File: config.mk
export PLATFORM = ihp-sg13g2
export DESIGN_NAME = road_crash_monitor
export DESIGN_NICKNAME = d
export VERILOG_FILES = /design/src/rtl/road_crash_monitor_pkg.sv /design/src/rtl/road_crash_monitor_road_edge_cmp.sv /design/src/rtl/road_crash_monitor.sv
export SDC_FILE = /design/constraint.sdc
export NUM_CORES = 1
export LEC_CHECK = 0
export ABC_CLOCK_PERIOD_IN_PS = 2200
export CAP_MARGIN = 20
export CORE_MARGIN = 20
export CORE_UTILIZATION = 25
export DETAILED_ROUTE_END_ITERATION = 10
export DONT_BUFFER_PORTS = 1
export GPL_ROUTABILITY_DRIVEN = 0
export HOLD_SLACK_MARGIN = 0.15
export SYNTH_ARGS = -nofsm -noshare
export SYNTH_HDL_FRONTEND = slang
export SYNTH_HIERARCHICAL = 1
export SYNTH_SLANG_ARGS = --single-unit
File: constraint.sdc
create_clock -name clk -period 2.2 [get_ports clk]
set_input_delay 0.22 -clock clk [delete_from_list [all_inputs] [get_ports clk]]
set_output_delay 0.22 -clock clk [all_outputs]
set_load 0.01 [all_outputs]
File: src/rtl/road_crash_monitor_pkg.sv
// rtl/road_crash_monitor_pkg.sv - shared game state encoding and default geometry
package road_crash_monitor_pkg;

    typedef enum logic [1:0] {
        ST_IDLE    = 2'd0,
        ST_PLAY    = 2'd1,
        ST_CRASH   = 2'd2,
        ST_RESPAWN = 2'd3
    } game_state_e;

    localparam int DEF_X_W   = 10;
    localparam int DEF_CAR_W = 16;

    function automatic logic [7:0] sat_inc8(input logic [7:0] v);
        return (v == 8'hFF) ? v : v + 8'd1;
    endfunction

endpackage

File: src/rtl/road_crash_monitor_road_edge_cmp.sv
// rtl/road_crash_monitor_road_edge_cmp.sv - combinational car-vs-road off-road compare
module road_edge_cmp
    import road_crash_monitor_pkg::*;
#(
    parameter int X_W   = DEF_X_W,
    parameter int CAR_W = DEF_CAR_W
) (
    input  logic [X_W-1:0] car_x_i,
    input  logic [X_W-1:0] road_left_i,
    input  logic [X_W-1:0] road_right_i,
    output logic           off_o
);

    // One extra bit so the car's right edge never wraps past the screen width.
    localparam logic [X_W:0] SPAN = (X_W+1)'(CAR_W - 1);

    logic [X_W:0] car_l;
    logic [X_W:0] car_r;
    logic [X_W:0] edge_l;
    logic [X_W:0] edge_r;

    assign car_l  = {1'b0, car_x_i};
    assign car_r  = car_l + SPAN;
    assign edge_l = {1'b0, road_left_i};
    assign edge_r = {1'b0, road_right_i};

    assign off_o = (car_l < edge_l) | (car_r > edge_r) | (edge_l > edge_r);

endmodule

File: src/rtl/road_crash_monitor.sv
// rtl/road_crash_monitor.sv - per-frame off-road strike counting, crash pulse and respawn
module road_crash_monitor
    import road_crash_monitor_pkg::*;
#(
    parameter int X_W            = DEF_X_W,
    parameter int CAR_W          = DEF_CAR_W,
    parameter int GRACE_FRAMES   = 3,
    parameter int DEAD_HOLD      = 8,
    parameter int RESPAWN_FRAMES = 60
) (
    input  logic           clk,
    input  logic           rst,
    input  logic           frame_tick,
    input  logic           start,
    input  logic [X_W-1:0] car_x,
    input  logic [X_W-1:0] road_left,
    input  logic [X_W-1:0] road_right,
    output logic           dead,
    output logic           playing,
    output logic           offroad,
    output logic [7:0]     crash_count,
    output logic [1:0]     state
);

    localparam int SW = $clog2(GRACE_FRAMES + 1);
    localparam int HW = $clog2(DEAD_HOLD + 1);
    localparam int RW = $clog2(RESPAWN_FRAMES + 1);

    localparam logic [SW-1:0] STRIKE_LAST = SW'(GRACE_FRAMES - 1);
    localparam logic [HW-1:0] HOLD_LAST   = HW'(DEAD_HOLD - 1);
    localparam logic [RW-1:0] RESP_LAST   = RW'(RESPAWN_FRAMES - 1);

    game_state_e   state_q, state_d;
    logic [SW-1:0] strike_q, strike_d;
    logic [HW-1:0] hold_q, hold_d;
    logic [RW-1:0] resp_q, resp_d;
    logic          dead_q, dead_d;
    logic          offroad_q, offroad_d;
    logic [7:0]    crash_cnt_q, crash_cnt_d;
    logic          off;

    road_edge_cmp #(
        .X_W   (X_W),
        .CAR_W (CAR_W)
    ) u_edge_cmp (
        .car_x_i      (car_x),
        .road_left_i  (road_left),
        .road_right_i (road_right),
        .off_o        (off)
    );

    always_ff @(posedge clk) begin
        if (rst) begin
            state_q     <= ST_IDLE;
            strike_q    <= '0;
            hold_q      <= '0;
            resp_q      <= '0;
            dead_q      <= 1'b0;
            offroad_q   <= 1'b0;
            crash_cnt_q <= '0;
        end else begin
            state_q     <= state_d;
            strike_q    <= strike_d;
            hold_q      <= hold_d;
            resp_q      <= resp_d;
            dead_q      <= dead_d;
            offroad_q   <= offroad_d;
            crash_cnt_q <= crash_cnt_d;
        end
    end

    always_comb begin
        state_d     = state_q;
        strike_d    = strike_q;
        hold_d      = hold_q;
        resp_d      = resp_q;
        dead_d      = dead_q;
        offroad_d   = offroad_q;
        crash_cnt_d = crash_cnt_q;

        case (state_q)
            ST_IDLE: begin
                if (start) begin
                    state_d   = ST_PLAY;
                    strike_d  = '0;
                    offroad_d = 1'b0;
                end
            end
            ST_PLAY: begin
                if (frame_tick) begin
                    offroad_d = off;
                    if (!off) begin
                        strike_d = '0;
                    end else if (strike_q == STRIKE_LAST) begin
                        state_d     = ST_CRASH;
                        strike_d    = '0;
                        hold_d      = '0;
                        dead_d      = 1'b1;
                        crash_cnt_d = sat_inc8(crash_cnt_q);
                    end else begin
                        strike_d = strike_q + SW'(1);
                    end
                end
            end
            ST_CRASH: begin
                // Leaving on the last hold cycle keeps dead high for exactly DEAD_HOLD cycles.
                if (hold_q == HOLD_LAST) begin
                    state_d = ST_RESPAWN;
                    dead_d  = 1'b0;
                    resp_d  = '0;
                end else begin
                    hold_d = hold_q + HW'(1);
                end
            end
            ST_RESPAWN: begin
                if (frame_tick) begin
                    if (resp_q == RESP_LAST) begin
                        state_d   = ST_PLAY;
                        resp_d    = '0;
                        strike_d  = '0;
                        offroad_d = 1'b0;
                    end else begin
                        resp_d = resp_q + RW'(1);
                    end
                end
            end
            default: state_d = ST_IDLE;
        endcase
    end

    assign dead        = dead_q;
    assign playing     = (state_q == ST_PLAY);
    assign offroad     = offroad_q;
    assign crash_count = crash_cnt_q;
    assign state       = state_q;

endmodule
==> flow_summary.ini <==
[status]
outcome = finished, final reports clean

[final_layout]
area_growth_pct = 10.8
fin_nets = 325
final_util_pct = 28.5
antenna_cells = 0
fin_cells = 289
drive_gt1_share_pct = 7.96
multi_input_comb_area_um2 = 2120
fillers = 911
seqCellArea_um2 = 1180

[floorplan]
rows = 30
initial_utilization_pct = 25.8
dieArea_um2 = 24500
die_x_um = 156
core_um2 = 13200
io_pins = 47
die_h_um = 156
tap_cells = 0

[synth]
ys_seq_area_share_pct = 34.7
ys_top_cells_by_area = dfrbpq_1, a21oi_1, nand2b_1
synth_seq_cells = 24
post-synth-top-area-cell = dfrbpq_1
ys_types = 34
yosys-top-cells-count = nor2_1, dfrbpq_1, a21oi_1, inv_1, nand2b_1
synth_top_area_share_pct = 34.7
syn_inst = 252
synth_flop_cell = dfrbpq_1
syn_area_per_cell_um2 = 13.5
yosysMostFrequentCell = nor2_1
synth_area_um2 = 3390
yosysWarnings = 4

[grt]
grt_max_degree = 17
antenna_found_initial = 0
grt_pass1_vias = 1802
overflow = 0
groute.usage.overall_pct = 3.75
grt_pass1_wl_um = 10600

[cts]
clk_latency_ns = 0.20
root_buffer = buf_4
numCtsBuffers = 5
clockBufferDepth = 2
cts_tree = built
htree_levels = 2
clk_pin_slew_ns = 0.05
cts.sinks = 24

[setup_path]
rr_worst_depth = 6
cpMaxStageDelayCell = or3_2
cp_data_required_time_ns = 2.28
r2r_start = state[0]
crit_path_cell_trace = or4_1, buf_1, nand2_1, buf_1, a221oi_1, a21oi_1, nor4_2, buf_2, nor4_2, nor4_2, buf_2, nand2b_2, or3_2, or3_1, nor4_2, nor3_1
crit_type = input port to flip-flop
crit_top_cell = nor4_2
endpoint_kind = flip-flop
rrSetupSlack_ns = 0.95
critPathLaunchType = input port
critPathArrivalTime_ns = 2.12
cp_top_family = simple AND/OR/NAND/NOR gates
path_buf_inv = 4
regToRegEndpoint = crash_count[6]
cp_max_fo = 8
cpPeakStageDelay_ns = 0.21

[sta]
whs_ns = 0.197
timing.fmax_mhz = 490
setup_slack_ns = 0.160
finalSetupViolCount = 0
tns_ns = 0
finalHoldViolations = 0
drv_fanout = 0
slew_violations = 0
tightest_slew_ns = 0.263
period_needed_ns = 2.04
max-slew-margin-rel_pct = 89.5
min_period_over_period_pct = 92.7
fin_skew_ns = 0.00415

[route]
drtAntennaViolNets = 0
drtPass1Iterations = 4
vias_per_cell = 6.20
dr_total_vias = 1791
drt-initial-drc-count = 84
drc_errors = 0
routed_wl_um = 6670
wire_per_inst_um = 23.1

[hold_path]
min_from = rst
hp-class = input port to flip-flop
hold_end = state[0]
min_path_cells = 2

[run]
drv_cap = 0

[placement]
place_inst = 280
port_buffers = 0
dp.final_hpwl_um = 5300
dp_slack_ns = -0.144

[power_and_ir_drop]
ir_drop_v = 0.00151
power_density_nw_per_um2 = 232
p_leak_nw = 594
==> placed cells by master (no fill, tap or decap), types with 10 or more instances in the layout <==
| cell | n |
|---|---|
| dfrbpq_1 | 24 |
| nand3_1 | 11 |
| o21ai_1 | 10 |
| nand2b_1 | 21 |
| nor3_1 | 14 |
| nor2_1 | 25 |
| inv_1 | 21 |
| nor2b_1 | 12 |
| a21oi_1 | 21 |
| tiehi | 24 |
| nand2_1 | 11 |
| buf_1 | 10 |
==> through the flow <==
stage | total power [W] | cell area (um^2)
2_1_floorplan | 0.000675 | 3560
3_3_place_gp | 0.000687 | 3580
3_5_place_dp | 0.000690 | 3580
4_1_cts | 0.000868 | 3670
5_1_grt | 0.000904 | 3760
6_report | 0.000870 | 3760
==> worst max-delay path by stage <==
stage / startpoint / cells after the start / endpoint / slack, ns
after floorplan: car_x[2] / 15 / crash_count[3] / 0.12
after global placement: car_x[1] / 14 / crash_count[3] / -0.02
after detailed placement: car_x[1] / 14 / crash_count[3] / -0.14
after CTS: car_x[1] / 14 / crash_count[3] / 0.06
after global routing: car_x[1] / 15 / crash_count[6] / -0.008
final: car_x[2] / 16 / crash_count[6] / 0.16
==> metal layers <==
metal   part of all wire (%)  track usage [%]  up-vias  routed length (um)
Metal2                    54             9.59      785                3620
Metal5                     0                0        -                   0
Metal3                    44             5.86       36                2930
Metal1                     -                -      970                   -
Metal4                   1.9                0        0                 125
==> state kept, by name, summed over array words and instances, names as in the netlist <==
register,cells
resp_q,6
dead,1
strike_q,2
hold_q,4
crash_count,8
offroad,1
state,2
==> power breakdown <==
group	switching [W]	total, W	internal (W)
Clock	0.0000931	0.000177	0.0000838
Sequential	0.00000178	0.000593	0.000592
Combinational	0.0000539	0.0000995	0.0000455
==> cell type report <==
| class | count | share of cell area (%) |
|---|---|---|
| repair buffers | 13 | 2.85 |
| inverters | 21 | 3.04 |
| multi-input cells | 202 | 56.3 |
| tie cells | 24 | 4.63 |
| flip-flops and latches | 24 | 31.3 |
| clock buffers | 5 | 1.93 |
==> timing repair <==
item                                    4_1_cts  5_1_grt
hold buffers                                  1        0
setup buffers                                 0        1
gates resized for setup                       0        7
endpoints found under the setup margin        0       12
hold endpoints to repair                     16        0
==> logic make-up (layout without fill, tap and decap cells) <==
| logic type | count (synthesis) | count (layout) | share of synthesized area [%] |
|---|---|---|---|
| buffers and inverters | 25 | 39 | 4.65 |
| AND/OR/NAND/NOR | 140 | 140 | 39.5 |
| XOR/XNOR | 9 | 9 | 3.85 |
| flip-flops | 24 | 24 | 34.7 |
| multiplexers | 2 | 2 | 1.07 |
| AO/OA/AOI/OAI | 51 | 51 | 16.1 |
| other | 1 | 24 | 0.214 |
(Power assumes the default switching activity.)
